This design was run with a modified .lib file in place of the original IHP SG13G2 PDK's. Gate delays, capacitances and power were changed (see the excerpt below), so these are not the results of the original IHP SG13G2. The PDK's .lef, .gds and wire RC files are unchanged.

File: src/rtl/selector_debounce_updown.sv
// selector_debounce_updown: debounced up/down buttons step a selection index over [SEL_MIN..SEL_MAX]
// with wrap/saturate, press/release edge select and optional auto-repeat while one button is held.
module selector_debounce_updown #(
   parameter int DB_N    = 11,
   parameter int SEL_W   = 2,
   parameter int SEL_MIN = 1,
   parameter int SEL_MAX = 2,
   parameter int SEL_RST = 1,
   parameter int WRAP    = 1,
   parameter int EDGE    = 0,
   parameter int RPT_N   = 0
) (
   input  logic             clk,
   input  logic             reset,
   input  logic             btn_up,
   input  logic             btn_dn,
   output logic [SEL_W-1:0] sel,
   output logic             sel_changed,
   output logic             at_min,
   output logic             at_max,
   output logic             db_up,
   output logic             db_dn
);
   localparam int RW = RPT_N > 0 ? RPT_N : 1;
   localparam logic [SEL_W:0]   MIN_V = (SEL_W+1)'(SEL_MIN);
   localparam logic [SEL_W:0]   MAX_V = (SEL_W+1)'(SEL_MAX);
   localparam logic [SEL_W-1:0] RST_V = SEL_W'(SEL_RST);

   if (SEL_MIN > SEL_MAX || SEL_RST < SEL_MIN || SEL_RST > SEL_MAX || SEL_MAX >= 2**SEL_W) begin : g_bad
      $error("selector_debounce_updown: illegal SEL_MIN/SEL_MAX/SEL_RST");
   end

   // channel 0 = up, channel 1 = dn
   logic [1:0]        btn, s1_q, s2_q, db_q, db_d, dbr_q, ev, stp;
   logic [DB_N-1:0]   cnt_q [2];
   logic [DB_N-1:0]   cnt_d [2];
   logic [RW-1:0]     rpt_q, rpt_d;
   logic [SEL_W-1:0]  sel_q;
   logic [SEL_W:0]    sel_w, up_nx, dn_nx, sel_d;
   logic              chg_q, chg_d, run, rpt_hit;

   assign btn = {btn_dn, btn_up};

   always_comb begin
      for (int i = 0; i < 2; i++) begin
         cnt_d[i] = (s1_q[i] != s2_q[i]) ? '0 : cnt_q[i][DB_N-1] ? cnt_q[i] : cnt_q[i] + 1'b1;
         db_d[i]  = cnt_q[i][DB_N-1] ? s2_q[i] : db_q[i];
      end
      ev      = EDGE != 0 ? (db_q & ~dbr_q) : (~db_q & dbr_q);
      run     = (RPT_N > 0) && (db_q[0] ^ db_q[1]);
      rpt_d   = run ? rpt_q + 1'b1 : '0;
      rpt_hit = run && (&rpt_q);
      stp     = ev | ({2{rpt_hit}} & db_q);
      sel_w   = {1'b0, sel_q};
      up_nx   = (sel_w == MAX_V) ? (WRAP != 0 ? MIN_V : sel_w) : sel_w + 1'b1;
      dn_nx   = (sel_w == MIN_V) ? (WRAP != 0 ? MAX_V : sel_w) : sel_w - 1'b1;
      sel_d   = (stp == 2'b01) ? up_nx : (stp == 2'b10) ? dn_nx : sel_w;
      chg_d   = sel_d != sel_w;
   end

   always_ff @(posedge clk or posedge reset) begin
      if (reset) begin
         s1_q  <= '0;
         s2_q  <= '0;
         db_q  <= '0;
         dbr_q <= '0;
         for (int i = 0; i < 2; i++) cnt_q[i] <= '0;
         rpt_q <= '0;
         sel_q <= RST_V;
         chg_q <= 1'b0;
      end else begin
         s1_q  <= btn;
         s2_q  <= s1_q;
         db_q  <= db_d;
         dbr_q <= db_q;
         for (int i = 0; i < 2; i++) cnt_q[i] <= cnt_d[i];
         rpt_q <= rpt_d;
         sel_q <= sel_d[SEL_W-1:0];
         chg_q <= chg_d;
      end
   end

   assign sel         = sel_q;
   assign sel_changed = chg_q;
   assign at_min      = sel_q == MIN_V[SEL_W-1:0];
   assign at_max      = sel_q == MAX_V[SEL_W-1:0];
   assign db_up       = db_q[0];
   assign db_dn       = db_q[1];
endmodule
File: config.mk
export PLATFORM = ihp-sg13g2
export DESIGN_NAME = selector_debounce_updown
export DESIGN_NICKNAME = d
export VERILOG_FILES = /design/src/rtl/selector_debounce_updown.sv
export SDC_FILE = /design/constraint.sdc
export NUM_CORES = 1
export LEC_CHECK = 0
export ABC_AREA = 0
export BUFFER_PORTS_ARGS = -buffer_cell sg13g2_buf_2
export CORE_MARGIN = 30
export CORE_UTILIZATION = 52
export DETAILED_ROUTE_END_ITERATION = 10
export GPL_TIMING_DRIVEN = 0
export LIB_FILES = /design/modified/sg13g2_stdcell_typ_1p20V_25C.lib
export PLACE_DENSITY = 0.86
export SLEW_MARGIN = 20
export SYNTH_ARGS = -nofsm -noshare
export SYNTH_HDL_FRONTEND = slang
export SYNTH_SLANG_ARGS = --single-unit
File: constraint.sdc
create_clock -name clk -period 1.4 [get_ports clk]
set_clock_uncertainty 0.15 [all_clocks]
set_input_delay 0.21 -clock clk [delete_from_list [all_inputs] [get_ports clk]]
set_output_delay 0.21 -clock clk [all_outputs]
set_load 0.05 [all_outputs]
File: ihp-sg13g2_excerpts/config.mk
# From ihp-sg13g2/config.mk (excerpt)
# A value set with ?= is a default, which the design's own settings replace.
export DONT_USE_CELLS += \
sg13g2_lgcp_1 \
sg13g2_sighold \
sg13g2_slgcp_1 \
sg13g2_dfrbp_2
export CORE_MARGIN ?= 17.5
export PLACE_DENSITY ?= 0.65
export MIN_ROUTING_LAYER    ?= Metal2
export MAX_ROUTING_LAYER    ?= Metal5
File: ihp-sg13g2_excerpts/tech.lef
# From ihp-sg13g2/lef/sg13g2_tech.lef (excerpt)
LAYER Metal2
  TYPE ROUTING ;
  DIRECTION VERTICAL ;
  PITCH 0.48 ;
  WIDTH 0.20 ;
END Metal2
LAYER Metal3
  TYPE ROUTING ;
  DIRECTION HORIZONTAL ;
  PITCH 0.42 ;
  WIDTH 0.20 ;
END Metal3
LAYER Metal4
  TYPE ROUTING ;
  DIRECTION VERTICAL ;
  PITCH 0.48 ;
  WIDTH 0.20 ;
END Metal4
LAYER Metal5
  TYPE ROUTING ;
  DIRECTION HORIZONTAL ;
  PITCH 0.42 ;
  WIDTH 0.20 ;
END Metal5
# From ihp-sg13g2/lef/sg13g2_stdcell.lef (excerpt)
SITE CoreSite
  CLASS CORE ;
  SIZE 0.48 BY 3.78 ;
END CoreSite
File: ihp-sg13g2_excerpts/setRC.tcl
# From ihp-sg13g2/setRC.tcl (excerpt)
# Resistance in kohm and capacitance in pF, per um of wire. Final timing uses extracted values instead.
set_layer_rc -layer Metal2 -resistance 2.53519E-03 -capacitance 1.69121E-04
set_layer_rc -layer Metal3 -resistance 1.54329E-03 -capacitance 1.82832E-04
set_layer_rc -layer Metal4 -resistance 6.31424E-04 -capacitance 1.66454E-04
set_layer_rc -layer Metal5 -resistance 6.84051E-04 -capacitance 8.57431E-05
set_wire_rc -signal -resistance 2.07259E-03 -capacitance 1.73072E-04
set_wire_rc -clock -resistance 2.48603E-03 -capacitance 1.44812E-04
File: ihp-sg13g2_excerpts/modified/cells.lib
/* Modified .lib (not the original IHP SG13G2 values) */
/* Excerpt of the modified library that the flow read. It holds, for a selection of cell families,
   the type with the most instances after synthesis of the first run. Some cells of the worst setup
   path after synthesis of the first run are included. Delay tables are given for some arcs of that
   path, cut to the rows and columns near its slews and loads. The other tables are samples, cut to
   their first index points. Other cells, attributes and tables are omitted. */
/* /design/modified/sg13g2_stdcell_typ_1p20V_25C.lib (modified) */
library (sg13g2_stdcell_typ_1p20V_25C) {
  delay_model : table_lookup;
  capacitive_load_unit (1,pf);
  leakage_power_unit : "1pW";
  time_unit : "1ns";
  voltage_unit : "1V";
  input_threshold_pct_fall : 50;
  input_threshold_pct_rise : 50;
  nom_voltage : 1.2;
  output_threshold_pct_fall : 50;
  output_threshold_pct_rise : 50;
  slew_lower_threshold_pct_fall : 20;
  slew_lower_threshold_pct_rise : 20;
  slew_upper_threshold_pct_fall : 80;
  slew_upper_threshold_pct_rise : 80;
  power_lut_template (POWER_7x7ds1) {
    variable_1 : input_transition_time;
    variable_2 : total_output_net_capacitance;
  }
  lu_table_template (TIMING_DELAY_7x7ds1) {
    variable_1 : input_net_transition;
    variable_2 : total_output_net_capacitance;
  }
  power_lut_template (passive_POWER_7x1ds1) {
    variable_1 : input_transition_time;
  }
  cell (sg13g2_a21oi_1) {
    area : 9.072;
    cell_leakage_power : 48.0803;
    pin (Y) {
      direction : "output";
      function : "!((A1*A2)+B1)";
      timing () {
        related_pin : "A1";
        timing_sense : negative_unate;
        timing_type : combinational;
        cell_rise (TIMING_DELAY_7x7ds1) {
          index_1 ("0.0186, 0.0966, 0.174");
          index_2 ("0.001, 0.0234, 0.039");
          values ( \
            "0.0628597, 0.239462, 0.360106", \
            "0.0973481, 0.282957, 0.404169", \
            "0.116227, 0.319526, 0.44228" \
          );
        }
      }
    }
    pin (A1) {
      direction : "input";
      capacitance : 0.00343587;
    }
    pin (A2) {
      direction : "input";
      capacitance : 0.00347642;
    }
    pin (B1) {
      direction : "input";
      capacitance : 0.00328125;
    }
  }
  cell (sg13g2_and2_1) {
    area : 9.072;
    cell_leakage_power : 75.6855;
    pin (X) {
      direction : "output";
      function : "(A*B)";
      timing () {
        related_pin : "A";
        timing_sense : positive_unate;
        timing_type : combinational;
        cell_rise (TIMING_DELAY_7x7ds1) {
          index_1 ("0.0186, 0.0966, 0.174");
          index_2 ("0.001, 0.0234");
          values ( \
            "0.119335, 0.243148", \
            "0.177277, 0.302841", \
            "0.2153, 0.342351" \
          );
        }
      }
    }
    pin (A) {
      direction : "input";
      capacitance : 0.00233916;
    }
    pin (B) {
      direction : "input";
      capacitance : 0.00233323;
    }
  }
  cell (sg13g2_buf_4) {
    area : 14.5152;
    cell_leakage_power : 229.401;
    pin (X) {
      direction : "output";
      function : "A";
      timing () {
        related_pin : "A";
        timing_sense : positive_unate;
        timing_type : combinational;
        cell_rise (TIMING_DELAY_7x7ds1) {
          index_1 ("0.0186, 0.0966, 0.174");
          index_2 ("0.001, 0.0936");
          values ( \
            "0.131805, 0.272438", \
            "0.209365, 0.352198", \
            "0.264248, 0.411681" \
          );
        }
      }
    }
    pin (A) {
      direction : "input";
      capacitance : 0.00359109;
    }
  }
  cell (sg13g2_dfrbpq_1) {
    area : 48.9888;
    cell_leakage_power : 250.153;
    pin (Q) {
      direction : "output";
      function : "IQ";
      timing () {
        related_pin : "CLK";
        timing_sense : non_unate;
        timing_type : rising_edge;
        cell_fall (TIMING_DELAY_7x7ds1) {
          index_1 ("0.0186, 0.0966");
          index_2 ("0.039, 0.0648, 0.108, 0.18");
          values ( \
            "0.358285, 0.442263, 0.582786, 0.816516", \
            "0.413956, 0.49789, 0.638192, 0.872599" \
          );
        }
      }
    }
    pin (CLK) {
      direction : "input";
      capacitance : 0.00279738;
      internal_power () {
        rise_power (passive_POWER_7x1ds1) {
          index_1 ("0.0186, 0.0966, 0.174");
          values ( \
            "0.0118201, 0.0114067, 0.011435" \
          );
        }
      }
    }
    pin (D) {
      direction : "input";
      capacitance : 0.00143382;
    }
    pin (RESET_B) {
      direction : "input";
      capacitance : 0.00513753;
    }
    ff (IQ,IQN) {
      clear : "RESET_B'";
      clocked_on : "CLK";
      next_state : "D";
    }
  }
  cell (sg13g2_inv_1) {
    area : 5.4432;
    cell_leakage_power : 27.7214;
    pin (Y) {
      direction : "output";
      function : "!(A)";
      timing () {
        related_pin : "A";
        timing_sense : negative_unate;
        timing_type : combinational;
        cell_rise (TIMING_DELAY_7x7ds1) {
          index_1 ("0.0186, 0.0966, 0.174");
          index_2 ("0.001, 0.0234, 0.039");
          values ( \
            "0.0252946, 0.104423, 0.157609", \
            "0.0489951, 0.156676, 0.211981", \
            "0.0608349, 0.198067, 0.259822" \
          );
        }
      }
    }
    pin (A) {
      direction : "input";
      capacitance : 0.00301082;
    }
  }
  cell (sg13g2_mux2_1) {
    area : 18.144;
    cell_leakage_power : 145.34;
    pin (X) {
      direction : "output";
      function : "(!S*A0)+(S*A1)";
      timing () {
        related_pin : "A0";
        timing_sense : positive_unate;
        timing_type : combinational;
        cell_rise (TIMING_DELAY_7x7ds1) {
          index_1 ("0.0186, 0.0966");
          index_2 ("0.001, 0.0234, 0.039");
          values ( \
            "0.110423, 0.209128, 0.27117", \
            "0.16006, 0.25923, 0.321407" \
          );
        }
      }
    }
    pin (A0) {
      direction : "input";
      capacitance : 0.0030308;
    }
    pin (A1) {
      direction : "input";
      capacitance : 0.00314422;
    }
    pin (S) {
      direction : "input";
      capacitance : 0.00550484;
    }
  }
  cell (sg13g2_nand4_1) {
    area : 10.8864;
    cell_leakage_power : 49.4488;
    pin (Y) {
      direction : "output";
      function : "!(A*B*C*D)";
      timing () {
        related_pin : "A";
        timing_sense : negative_unate;
        timing_type : combinational;
        cell_rise (TIMING_DELAY_7x7ds1) {
          index_1 ("0.0186, 0.0966");
          index_2 ("0.001, 0.0234, 0.039");
          values ( \
            "0.0387012, 0.128868, 0.190264", \
            "0.0745859, 0.190277, 0.253527" \
          );
        }
      }
    }
    pin (A) {
      direction : "input";
      capacitance : 0.00301458;
    }
    pin (B) {
      direction : "input";
      capacitance : 0.00316086;
    }
    pin (C) {
      direction : "input";
      capacitance : 0.00318052;
    }
    pin (D) {
      direction : "input";
      capacitance : 0.00314931;
    }
  }
  cell (sg13g2_nor2_1) {
    area : 7.2576;
    cell_leakage_power : 34.8279;
    pin (Y) {
      direction : "output";
      function : "!(A+B)";
      timing () {
        related_pin : "B";
        timing_sense : negative_unate;
        timing_type : combinational;
        cell_rise (TIMING_DELAY_7x7ds1) {
          index_1 ("0.0966, 0.174, 0.3294, 0.6408");
          index_2 ("0.0234, 0.039, 0.0648");
          values ( \
            "0.319005, 0.460608, 0.694188", \
            "0.371225, 0.514849, 0.748317", \
            "0.46294, 0.621412, 0.862307", \
            "0.600775, 0.796643, 1.07142" \
          );
        }
      }
      internal_power () {
        related_pin : "B";
        rise_power (POWER_7x7ds1) {
          index_1 ("0.0186, 0.0966");
          index_2 ("0.001, 0.0234, 0.039");
          values ( \
            "0.00184645, 0.0021918, 0.00219388", \
            "0.00177749, 0.00198243, 0.00201179" \
          );
        }
      }
    }
    pin (A) {
      direction : "input";
      capacitance : 0.00276702;
    }
    pin (B) {
      direction : "input";
      capacitance : 0.00265634;
    }
  }
  cell (sg13g2_o21ai_1) {
    area : 9.072;
    cell_leakage_power : 64.5864;
    pin (Y) {
      direction : "output";
      function : "!((A1+A2)*B1)";
      timing () {
        related_pin : "A1";
        timing_sense : negative_unate;
        timing_type : combinational;
        cell_rise (TIMING_DELAY_7x7ds1) {
          index_1 ("0.0186, 0.0966");
          index_2 ("0.001, 0.0234");
          values ( \
            "0.070852, 0.237045", \
            "0.101069, 0.271394" \
          );
        }
      }
    }
    pin (A1) {
      direction : "input";
      capacitance : 0.00316926;
    }
    pin (A2) {
      direction : "input";
      capacitance : 0.00314016;
    }
    pin (B1) {
      direction : "input";
      capacitance : 0.00301705;
    }
  }
  cell (sg13g2_xnor2_1) {
    area : 14.5152;
    cell_leakage_power : 89.5928;
    pin (Y) {
      direction : "output";
      function : "!(A^B)";
      timing () {
        related_pin : "A";
        timing_sense : non_unate;
        timing_type : combinational;
        cell_rise (TIMING_DELAY_7x7ds1) {
          index_1 ("0.0186, 0.0966, 0.174");
          index_2 ("0.001, 0.0234, 0.039");
          values ( \
            "0.0669072, 0.22929, 0.339907", \
            "0.100783, 0.268857, 0.379921", \
            "0.121828, 0.303031, 0.415055" \
          );
        }
      }
      internal_power () {
        related_pin : "B";
        rise_power (POWER_7x7ds1) {
          index_1 ("0.0186, 0.0966, 0.174");
          index_2 ("0.001, 0.0234, 0.039");
          values ( \
            "0.00437506, 0.00435688, 0.00425762", \
            "0.00418961, 0.00427632, 0.00425525", \
            "0.00419268, 0.00428398, 0.00425374" \
          );
        }
      }
    }
    pin (A) {
      direction : "input";
      capacitance : 0.00444121;
    }
    pin (B) {
      direction : "input";
      capacitance : 0.00401976;
    }
  }
}
(results with the modified .lib)
# Yosys cells after proc, flatten, opt, wreduce, memory -nomap -nowiden

Index checks and enable logic that the tools add are counted.

Bits in registers: 33
Input bits: 4
Output and inout port bits: 7
Word-level logic and storage cells: 34

Multiplexer cells: 8
Add/subtract/negate cells: 4
Equality and inequality tests: 9
Bitwise operators: 2

Operators by type and width:

| cell                                                                | count |
|---|---|
| 11-bit 2-to-1 mux                                                   | 4 |
| 11-bit by 1-bit adder with 11-bit output (second input constant)    | 2 |
| 3-bit 2-to-1 mux                                                    | 4 |
| 2-bit by 1-bit == test with 1-bit output (second input constant)    | 2 |
| 2-bit == test (second input constant)                               | 2 |
| 2-bit by 1-bit != test with 1-bit output (second input constant)    | 2 |
| 2-bit by 1-bit adder with 3-bit output (second input constant)      | 1 |
| 3-bit by 2-bit != test with 1-bit output                            | 1 |
| 2-bit by 1-bit subtractor with 3-bit output (second input constant) | 1 |
| 2-bit AND                                                           | 1 |
| 1-bit != test                                                       | 2 |
| 2-bit inverter                                                      | 1 |

# Longest topological paths before layout

Gate-level depths: netlist of the first run.

Depth after elaboration: 6
Mapped depth: 5
Depth with buffers taken out: 4

# Worst setup path after synthesis of the first run

OpenSTA, ideal clock, no wires.

Path type: register to output
Start point: register sel_q[1], in the netlist sel[1]
End point: output at_min
Stages on the path, launching flop included: 2
Arrival time: 1140 ps
Slack: -100 ps
Buffers on the path: 0
Data required time: 1040 ps
Path through: dfrbpq_1 -> nor2_1

Word-level cells in the longest chain between the ends: 1

RTL lines:

| element                                  | line | source |
|---|---|---|
| start: declaration                       | 38   | `logic [SEL_W-1:0] sel_q;` |
| start signal: assignment                 | 78   | `sel_q <= sel_d[SEL_W-1:0];` |
| 2-bit by 1-bit == test with 1-bit output | 85   | `assign at_min = sel_q == MIN_V[SEL_W-1:0];` |
| end: declaration                         | 19   | `output logic at_min,` |

Every way passes these cells.

# Worst setup path in the final report of the first run

Start point: register cnt_q[21] (netlist bit)
End point: register cnt_q[19] (netlist bit)

Word-level cells in the longest chain between the ends: 1

RTL lines:

| element                                            | line | source |
|---|---|---|
| start: declaration                                 | 35   | `logic [DB_N-1:0] cnt_q [2];` |
| 2-bit by 1-bit != test with 1-bit output (no line) | n/a  |  |

Every way passes these cells.
A chain may end at the register's enable or synchronous reset.

# The excerpt's cells in the synthesized netlist of the first run

Instances and area:

| cell type        | count | area (um2) |
|---|---|---|
| dfrbpq_1         | 33    | 1616.6 |
| nor2_1           | 28    | 203.2 |
| xnor2_1          | 20    | 290.3 |
| inv_1            | 11    | 59.9 |
| nand4_1          | 3     | 32.7 |
| mux2_1           | 2     | 36.3 |
| buf_4            | 2     | 29.0 |
| a21oi_1          | 1     | 9.1 |
| and2_1           | 1     | 9.1 |
| o21ai_1          | 1     | 9.1 |
| other types (11) | 33    | 359.3 |
| all cells        | 135   | 2654.5 |

# Worst setup path after synthesis of the first run, arc by arc

OpenSTA, ideal clock, no wires.

Path type: register to output
Clock arrival at the launching flip-flop: 0.0000 ns

Arc by arc:

| cell type | arc      | edge in and out | slew at the input (ns) | output load (pF) | cell delay (ns) |
|---|---|---|---|---|---|
| dfrbpq_1  | CLK to Q | rise to fall    | 0.0000                 | 0.0664           | 0.4342 |
| nor2_1    | B to Y   | fall to rise    | 0.3040                 | 0.0500           | 0.7062 |

Arrival time: 1.1404 ns
Data required time: 1.0400 ns
Slack: -0.1004 ns

(results with the modified .lib)
==> impl_metrics.toml, run 1 <==
[status]
status = "finished with violations"
violations = "setup timing"

[critical_path]
crit_type = "reg -> reg"
max_stage_delay_ns = 0.31
cpMaxStageDelayCell = "dfrbpq_2"
worst_r2r_endpoint = "cnt_q[19]"
critPathBufInv = 1
path_delay_family = "simple AND/OR/NAND/NOR gates"
cp.arrival_ns = 1.82
cp-startpoint = "cnt_q[21]"
r2r.worst_path.cells = 5
r2r-start = "cnt_q[21]"
path_cells = "nand3b_1 -> buf_8 -> nor4_2 -> xnor2_1 -> nor2_2"
startpoint_type = "flop"
crit_fanout = 8
r2r_setup_slack_ns = -0.29
cp.required_ns = 1.54
end_kind = "flop"

[sta]
finalCriticalPeriod_ns = 1.688
tightest_slew_ns = 0.4485
clock.fmax_mhz = 592.3
finalHoldViolations = 0
rsz0062_at_grt = "yes"
final_max_slew_viol_count = 0
worst_slack_ns = -0.2882
drv_fanout = 0
post-route-period-util_pct = 120.6
setup-violations-final = 20
slew_headroom_pct = 82.11
fin_hold_ws_ns = 0.1883

[global_routing]
grt_max_degree = 9
grt_pass1_vias = 1158
grt_pass1_wl_um = 7308
antenna_found_initial = 0
grt_use_total_pct = 3.828
overflow = 0

[floorplan]
start_util_pct = 54.92
rows = 18
dieArea_um2 = 17280
io_pins = 11
die_y_um = 131.4
coreArea_um2 = 4834
tapCellCount = 0
die_x_um = 131.4

[clock_network]
cts_tree = "done"
cts.sinks = 33
clk_pin_slew_ns = 0.08
clockBufferDepth = 2
clockRootBuffer = "buf_4"
numCtsBuffers = 9
clock_latency_ns = 0.45
htree_levels = 3

[worst_hold_path]
hold_class = "reg -> reg"
hold_depth = 0
whs_endpoint = "s2_q[1]"
min-delay-start = "s1_q[1]"

[flow_run]
max_cap_viol_count = 0

[finish]
drive_gt1_share_pct = 33.84
final_net_count = 197
fillCellCount = 183
syn_to_final_growth_pct = 33.29
multi_input_area_um2 = 1009
antenna_cells = 0
stdcell_count = 198
final_util_pct = 73.20
seqCellArea_um2 = 1644

[logic_synthesis]
synth_nets = 139
synth_cell_types = 21
ys_seq_area_share_pct = 60.90
syn_area_per_cell_um2 = 19.66
synth_cells = 135
synth_seq_cells = 33
netlist_area_um2 = 2654
yosysWarnings = 1
ys.flop_type = "dfrbpq_1"

[place]
dp.cells = 152
place_congestion = 0.4805
io_buffers = 10
hpwl_um = 2846

[routing]
ant_nets = 0
via_per_inst = 6.116
drcViolationCount = 0
vias = 1211
drt_first_pass_iters = 4
drt_iter0_markers = 109
routedWlPerCell_um = 27.89
drt_wl_total_um = 5522

[pwr]
total_power_mw = 2.055
p_leak_nw = 69.34
p_per_area_nw_per_um2 = 580.7
ir_worst_vdd_mv = 2.376
==> timing repair <==
item / in CTS / in global routing
gates resized for setup: 46 / 13
pin swaps: 12 / 18
hold buffers: 2 / 0
endpoints found under the hold margin: 2 / 0
setup buffers: 17 / 13
endpoints found under the setup margin: 25 / 31
gates cloned: 0 / 0
==> registers in the layout, summed over array words and instances, names as in the netlist <==
name	count
sel	2
s1_q	2
dbr_q	2
s2_q	2
sel_changed	1
db_q	2
cnt_q	22
==> per-stage QoR <==
step	cell area (µm²)	setup slack [ns]	TNS [ns]
6_report	3538	-0.2882	-3.640
5_1_grt	3538	-0.4206	-5.822
4_1_cts	3362	-0.2276	-2.346
3_5_place_dp	2807	-0.3962	-9.746
3_3_place_gp	2756	-0.1386	-1.122
2_1_floorplan	2665	-0.05166	-0.2168
==> layout make-up <==
type	count	share of cell area, %
buffer	3	1.590
inverter	11	1.897
sequential	33	46.46
clock buffer	9	3.692
clock inverter	7	1.077
multi-input combinational	87	28.51
timing repair buffer	48	16.77
==> cells in the mapped netlist (2+ instances only) <==
cell	instances	area (µm²)
xnor2_1	20	290.3
nor2_1	28	203.2
buf_1	2	14.52
nand2_1	3	21.77
xor2_1	2	29.03
nand3_1	3	27.22
nor4_2	3	65.32
nor3_1	10	90.72
nand3b_1	2	25.40
mux2_1	2	36.29
dfrbpq_1	33	1617
inv_1	11	59.88
nand4_1	3	32.66
buf_4	2	29.03
nor2b_1	5	45.36
==> cells by family after synthesis <==
logic type	count (synthesis)	share of synthesized area, %
XOR/XNOR	22	12.03
buffers and inverters	15	3.896
flip-flops	33	60.90
multiplexers	3	2.119
AND/OR/NAND/NOR	60	20.37
AO/OA/AOI/OAI	2	0.6835
==> metal layers <==
layer | GRT usage [%] | wire length, µm | up-vias
Metal5 | 0 | 0 | -
Metal4 | 0 | 376 | 0
Metal3 | 5.118 | 1965 | 53
Metal2 | 10.86 | 3180 | 575
Metal1 | - | - | 583
==> cells in the final DEF (no fill, tap or decap), drive strengths merged, types with 4 or more instances in the layout <==
| master | count |
|---|---|
| nor3 | 10 |
| xnor2 | 20 |
| dfrbpq | 33 |
| nor2 | 28 |
| buf | 58 |
| nor2b | 5 |
| inv | 18 |
| nor4 | 4 |
==> where the power goes <==
| part | switching [mW] | internal, mW |
|---|---|---|
| clock network | 0.244 | 0.265 |
| registers | 0.0135 | 1.39 |
| logic | 0.0763 | 0.0645 |
| total | 0.334 | 1.72 |
==> worst max path at each step <==
stage / slack (ns) / to / depth (start not counted)
2_1_floorplan: -0.05 / cnt_q[9] / 5
3_5_place_dp: -0.40 / db_q[0] / 4
5_1_grt: -0.42 / cnt_q[19] / 5
3_3_place_gp: -0.14 / cnt_q[19] / 5
6_report: -0.29 / cnt_q[19] / 5
4_1_cts: -0.23 / cnt_q[19] / 5
Note: power is estimated with default switching activity, not from simulation.
==> run 2: changes to the inputs <==
--- a/config.mk
+++ b/config.mk
@@ -9,9 +9,11 @@
 export BUFFER_PORTS_ARGS = -buffer_cell sg13g2_buf_2
 export CORE_MARGIN = 30
 export CORE_UTILIZATION = 52
+export CTS_BUF_LIST = sg13g2_buf_16
 export DETAILED_ROUTE_END_ITERATION = 10
 export GPL_TIMING_DRIVEN = 0
 export LIB_FILES = /design/modified/sg13g2_stdcell_typ_1p20V_25C.lib
+export MAX_ROUTING_LAYER = Metal4
 export PLACE_DENSITY = 0.86
 export SLEW_MARGIN = 20
 export SYNTH_ARGS = -nofsm -noshare
(results with the modified .lib)
==> run 2 against run 1 <==
Against the previous run:
- the run still ends with setup timing unresolved
- sequential share of layout area down 2.0 points
- sequential cell count unchanged
- total power up 42%
- routed wire length up 0.58%
- critical path depth unchanged
- register-to-register slack worse by 0.04 ns
- via count down 3.9%
- critical endpoint is now cnt_q[9]
==> impl_metrics.toml, run 2 (same netlist as run 1, synthesis figures left out) <==
[critical_path]
end_kind = "flop"
worst_r2r_endpoint = "cnt_q[9]"
path_cells = "nand3b_1 -> buf_8 -> nor4_2 -> xnor2_1 -> nor2_1"
startpoint_type = "flop"
r2r-start = "cnt_q[0]"
crit_type = "reg -> reg"
cp.required_ns = 1.37
cp.arrival_ns = 1.70
r2r_setup_slack_ns = -0.33
crit_fanout = 7
max_stage_delay_ns = 0.31
cpMaxStageDelayCell = "dfrbpq_2"
r2r.worst_path.cells = 5

[place]
dp_slack_ns = -0.3962
hpwl_um = 2846
dp.cells = 152
io_buffers = 10
place_congestion = 0.5904

[routing]
metal4_length_um = 335
drcViolationCount = 0
wl_metal3_um = 2071
drt_iter0_markers = 47
drt_wl_total_um = 5554
drt_first_pass_iters = 4
ant_nets = 0
vias = 1164
routedWlPerCell_um = 29.08
drt-metal2-wl_um = 3147
via_per_inst = 6.094

[floorplan]
io_pins = 11
dieArea_um2 = 17280
die_y_um = 131.4
start_util_pct = 54.92
rows = 18
coreArea_um2 = 4834
tapCellCount = 0
die_x_um = 131.4

[finish]
syn_to_final_growth_pct = 39.23
fillCellCount = 157
regMostFlops = "cnt_q"
stdcell_count = 191
final_common_cell = "buf_1"
antenna_cells = 0
largest_register_ffs = 22
final_net_count = 190
drive_gt1_share_pct = 37.17
final_cell_mix = "buf_1 (23), xnor2_1 (20), nor2_1 (19), dfrbpq_1 (18), inv_1 (17)"

[global_routing]
grt_pass1_wl_um = 7711
grt_use_total_pct = 5.729
grt_max_degree = 9
overflow = 0
grt_pass1_vias = 1177
antenna_found_initial = 0

[status]
status = "finished with violations"
violations = "setup timing"

[worst_hold_path]
whs_endpoint = "s2_q[1]"
min-delay-start = "s1_q[1]"
hold_depth = 0
hold_class = "reg -> reg"

[sta]
setup_tns_ns = -3.795
finalCriticalPeriod_ns = 1.725
post-route-period-util_pct = 123.2
setup-violations-final = 19
drv_fanout = 0
worst_slack_ns = -0.3254
tightest_slew_ns = 0.4424
fin_hold_ws_ns = 0.1834
final_max_slew_viol_count = 0
rsz0062_at_grt = "yes"
finalHoldViolations = 0
slew_headroom_pct = 82.36
clock.fmax_mhz = 579.6

[clock_network]
htree_levels = 3
clock_latency_ns = 0.33
clockRootBuffer = "buf_16"
clk_pin_slew_ns = 0.05
cts_tree = "done"
cts.sinks = 33
clockBufferDepth = 2
numCtsBuffers = 9

[flow_run]
max_cap_viol_count = 0

[pwr]
p_leak_nw = 67.15
ir_worst_vdd_mv = 4.123
p_per_area_nw_per_um2 = 791.5
## run 2: worst max-delay path by stage
stage / startpoint / to / slack, ns / cells after the start
finish: cnt_q[0] / cnt_q[9] / -0.33 / 5
global route: cnt_q[0] / cnt_q[8] / -0.40 / 6
CTS: cnt_q[21] / cnt_q[20] / -0.28 / 5
detailed placement: reset / db_q[0] / -0.40 / 4
global placement: cnt_q[21] / cnt_q[19] / -0.14 / 5
floorplan: cnt_q[10] / cnt_q[9] / -0.05 / 5
## run 2: metrics by stage
step | cell area, µm² | utilization [%] | power, mW
6_report | 3696 | 76.46 | 2.925
5_1_grt | 3696 | 76.46 | 2.987
4_1_cts | 3511 | 72.64 | 2.880
3_5_place_dp | 2807 | 58.07 | 1.508
3_3_place_gp | 2756 | 57.02 | 1.494
2_1_floorplan | 2665 | - | 1.479
## run 2: report_power, final
group / switching (mW) / internal, mW
registers: 0.0169 / 1.41
clock network: 0.356 / 1.01
logic: 0.0725 / 0.0624
## run 2: repair_timing
item                                   in CTS  in global routing
hold buffers                                2                  0
endpoints found under the hold margin       2                  0
setup endpoints to repair                  31                 32
pin swaps                                  16                 20
setup buffers                              14                  9
gates cloned                                0                  0
resized for setup                          28                 25
## run 2: layout make-up
class	count	area, µm²	share of cell area [%]
repair buffers	41	433.6	11.73
flip-flops and latches	33	1644	44.48
inverters	11	61.69	1.669
multi-input cells	87	1054	28.52
clock inverters	7	38.10	1.031
clock buffers	9	408.2	11.05
plain buffers	3	56.25	1.522
## run 2: layer usage
layer	GRT usage, %	vias up	share of wire (%)
Metal5	-	-	0
Metal4	0.7309	0	6.0
Metal3	5.301	42	37
Metal2	11.28	554	57
Metal1	-	568	-
## run 2: critical path: cells and delay by family (launching register included)
kind	cells	cell delay, ns
AND/OR/NAND/NOR	3	0.62
flip-flops	1	0.31
XOR/XNOR	1	0.16
buffers and inverters	1	0.28
==> run 3: changes to the inputs <==
--- a/config.mk
+++ b/config.mk
@@ -15,6 +15,7 @@
 export LIB_FILES = /design/modified/sg13g2_stdcell_typ_1p20V_25C.lib
 export MAX_ROUTING_LAYER = Metal4
 export PLACE_DENSITY = 0.86
+export SETUP_SLACK_MARGIN = 0.15
 export SLEW_MARGIN = 20
 export SYNTH_ARGS = -nofsm -noshare
 export SYNTH_HDL_FRONTEND = slang
(results with the modified .lib)
==> run 3 against run 2 <==
Against the previous run:
- the flow still finishes with violations (setup timing)
- non-clock buffer count grew 19
- cell area grew 10%
- die area unchanged
- register-to-register slack lost 0.16 ns
- global-route usage grew 1.4 points
- hold slack got worse by 0.015 ns
- clock-buffer cell count unchanged
- critical endpoint is now cnt_q[5]
==> impl_metrics.toml, run 3 (same netlist as run 1, synthesis figures left out) <==
[clock_network]
clock_latency_ns = 0.33
numCtsBuffers = 9
clockRootBuffer = "buf_16"
clockBufferDepth = 2
cts.sinks = 33
cts_tree = "done"
clk_pin_slew_ns = 0.05
htree_levels = 3

[place]
io_buffers = 10
hpwl_um = 2906
dp.cells = 152
place_congestion = 0.6133

[finish]
final_util_pct = 84.12
final_cell_mix = "buf_1 (33), nor2_2 (22), xnor2_1 (20), dfrbpq_2 (19)"
syn_to_final_growth_pct = 53.18
drive_gt1_share_pct = 47.14
final_common_cell = "buf_1"
regMostFlops = "cnt_q"
stdcell_count = 210
fillCellCount = 112
multi_input_area_um2 = 1101
antenna_cells = 0
final_net_count = 209
seqCellArea_um2 = 1651
largest_register_ffs = 22

[floorplan]
dieArea_um2 = 17280
die_x_um = 131.4
start_util_pct = 54.92
io_pins = 11
tapCellCount = 0
die_y_um = 131.4
coreArea_um2 = 4834
rows = 18

[pwr]
ir_worst_vdd_mv = 11.25
p_per_area_nw_per_um2 = 735.7
p_leak_nw = 61.13

[critical_path]
cp.arrival_ns = 1.85
worst_r2r_endpoint = "cnt_q[5]"
startpoint_type = "flop"
r2r_setup_slack_ns = -0.49
cp.required_ns = 1.36
crit_type = "reg -> reg"
r2r-start = "cnt_q[10]"
r2r.worst_path.cells = 6
crit_fanout = 7
end_kind = "flop"

[routing]
via_per_inst = 6.729
drt_wl_total_um = 7169
drt_iter0_markers = 140
routedWlPerCell_um = 34.14
drt-metal2-wl_um = 3699
ant_nets = 0
drcViolationCount = 0
wl_metal3_um = 2739
metal4_length_um = 730
vias = 1413
top_layer = "Metal4"
drt_first_pass_iters = 4

[sta]
drv_fanout = 0
setup-violations-final = 20
final_max_slew_viol_count = 0
rsz0062_at_grt = "yes"
finalHoldViolations = 0
worst_slack_ns = -0.4890
finalCriticalPeriod_ns = 1.889
post-route-period-util_pct = 134.9
tightest_slew_ns = 0.3371
slew_headroom_pct = 86.56
clock.fmax_mhz = 529.4
fin_hold_ws_ns = 0.1685

[global_routing]
overflow = 0
grt_max_degree = 9
antenna_found_initial = 0
grt_use_total_pct = 7.143
grt_pass1_wl_um = 9741
grt_pass1_vias = 1320

[status]
violations = "setup timing"
status = "finished with violations"

[flow_run]
max_cap_viol_count = 0

[worst_hold_path]
hold_class = "in -> async"
## run 3: cell count changes in the layout (fill, tap and decap cells not counted), moves of 2 or more
cell / change
nor2_2: +13
dfrbpq_1: -4
buf_8: +9
dfrbpq_2: +4
nor2_1: -13
buf_1: +10
buf_4: -2
## run 3: stage by stage
step | setup WS [ns] | TNS [ns] | area, µm² | power, mW
floorplan | -0.05033 | -0.2105 | 2671 | 1.480
global placement | -0.1421 | -1.111 | 2762 | 1.495
detailed placement | -0.7498 | -16.71 | 2812 | 1.508
CTS | -0.2202 | -1.875 | 3796 | 2.927
global route | -0.5286 | -6.550 | 4066 | 3.049
finish | -0.4890 | -5.027 | 4066 | 2.992
## run 3: routing by layer
| metal | vias to the layer above | track usage, % |
|---|---|---|
| Metal2 | 699 | 13.91 |
| Metal3 | 105 | 7.250 |
| Metal1 | 609 | - |
| Metal4 | 0 | 0.2349 |
| Metal5 | - | - |
## run 3: power by group
part           total [mW]  internal, mW  switching, mW
clock network        1.39          1.01          0.381
logic               0.176        0.0848         0.0915
registers            1.42          1.41         0.0155
## run 3: final cells by class
| type | count | share of cell area (%) |
|---|---|---|
| buffer | 4 | 1.606 |
| clock buffer | 9 | 10.04 |
| sequential | 33 | 40.61 |
| multi-input combinational | 87 | 27.09 |
| inverter | 11 | 1.651 |
| timing repair buffer | 59 | 18.07 |
| clock inverter | 7 | 0.9371 |
## run 3: worst max-delay path: stages (launching register included)
cell and delay (ns):
dfrbpq_2 0.28, nand3b_1 0.26, buf_8 0.29, buf_1 0.17
nor3_2 0.20, xnor2_1 0.16, nor2_1 0.16
## run 3: how the worst max path moves through the flow
| stage | from | to | slack [ns] | cells after the start |
|---|---|---|---|---|
| 6_report | cnt_q[10] | cnt_q[5] | -0.49 | 6 |
| 5_1_grt | cnt_q[10] | cnt_q[7] | -0.53 | 5 |
| 4_1_cts | cnt_q[10] | cnt_q[7] | -0.22 | 5 |
| 3_5_place_dp | reset | cnt_q[17] | -0.75 | 5 |
| 3_3_place_gp | cnt_q[10] | cnt_q[7] | -0.14 | 5 |
| 2_1_floorplan | cnt_q[10] | cnt_q[9] | -0.05 | 5 |
## run 3: what timing repair did
| item | in CTS | in global routing |
|---|---|---|
| resized for setup | 62 | 33 |
| setup endpoints to repair | 57 | 31 |
| setup buffers | 23 | 20 |
| hold buffers | 2 | 0 |
| endpoints found under the hold margin | 2 | 0 |
| gates cloned | 0 | 0 |
| pin swaps | 32 | 32 |
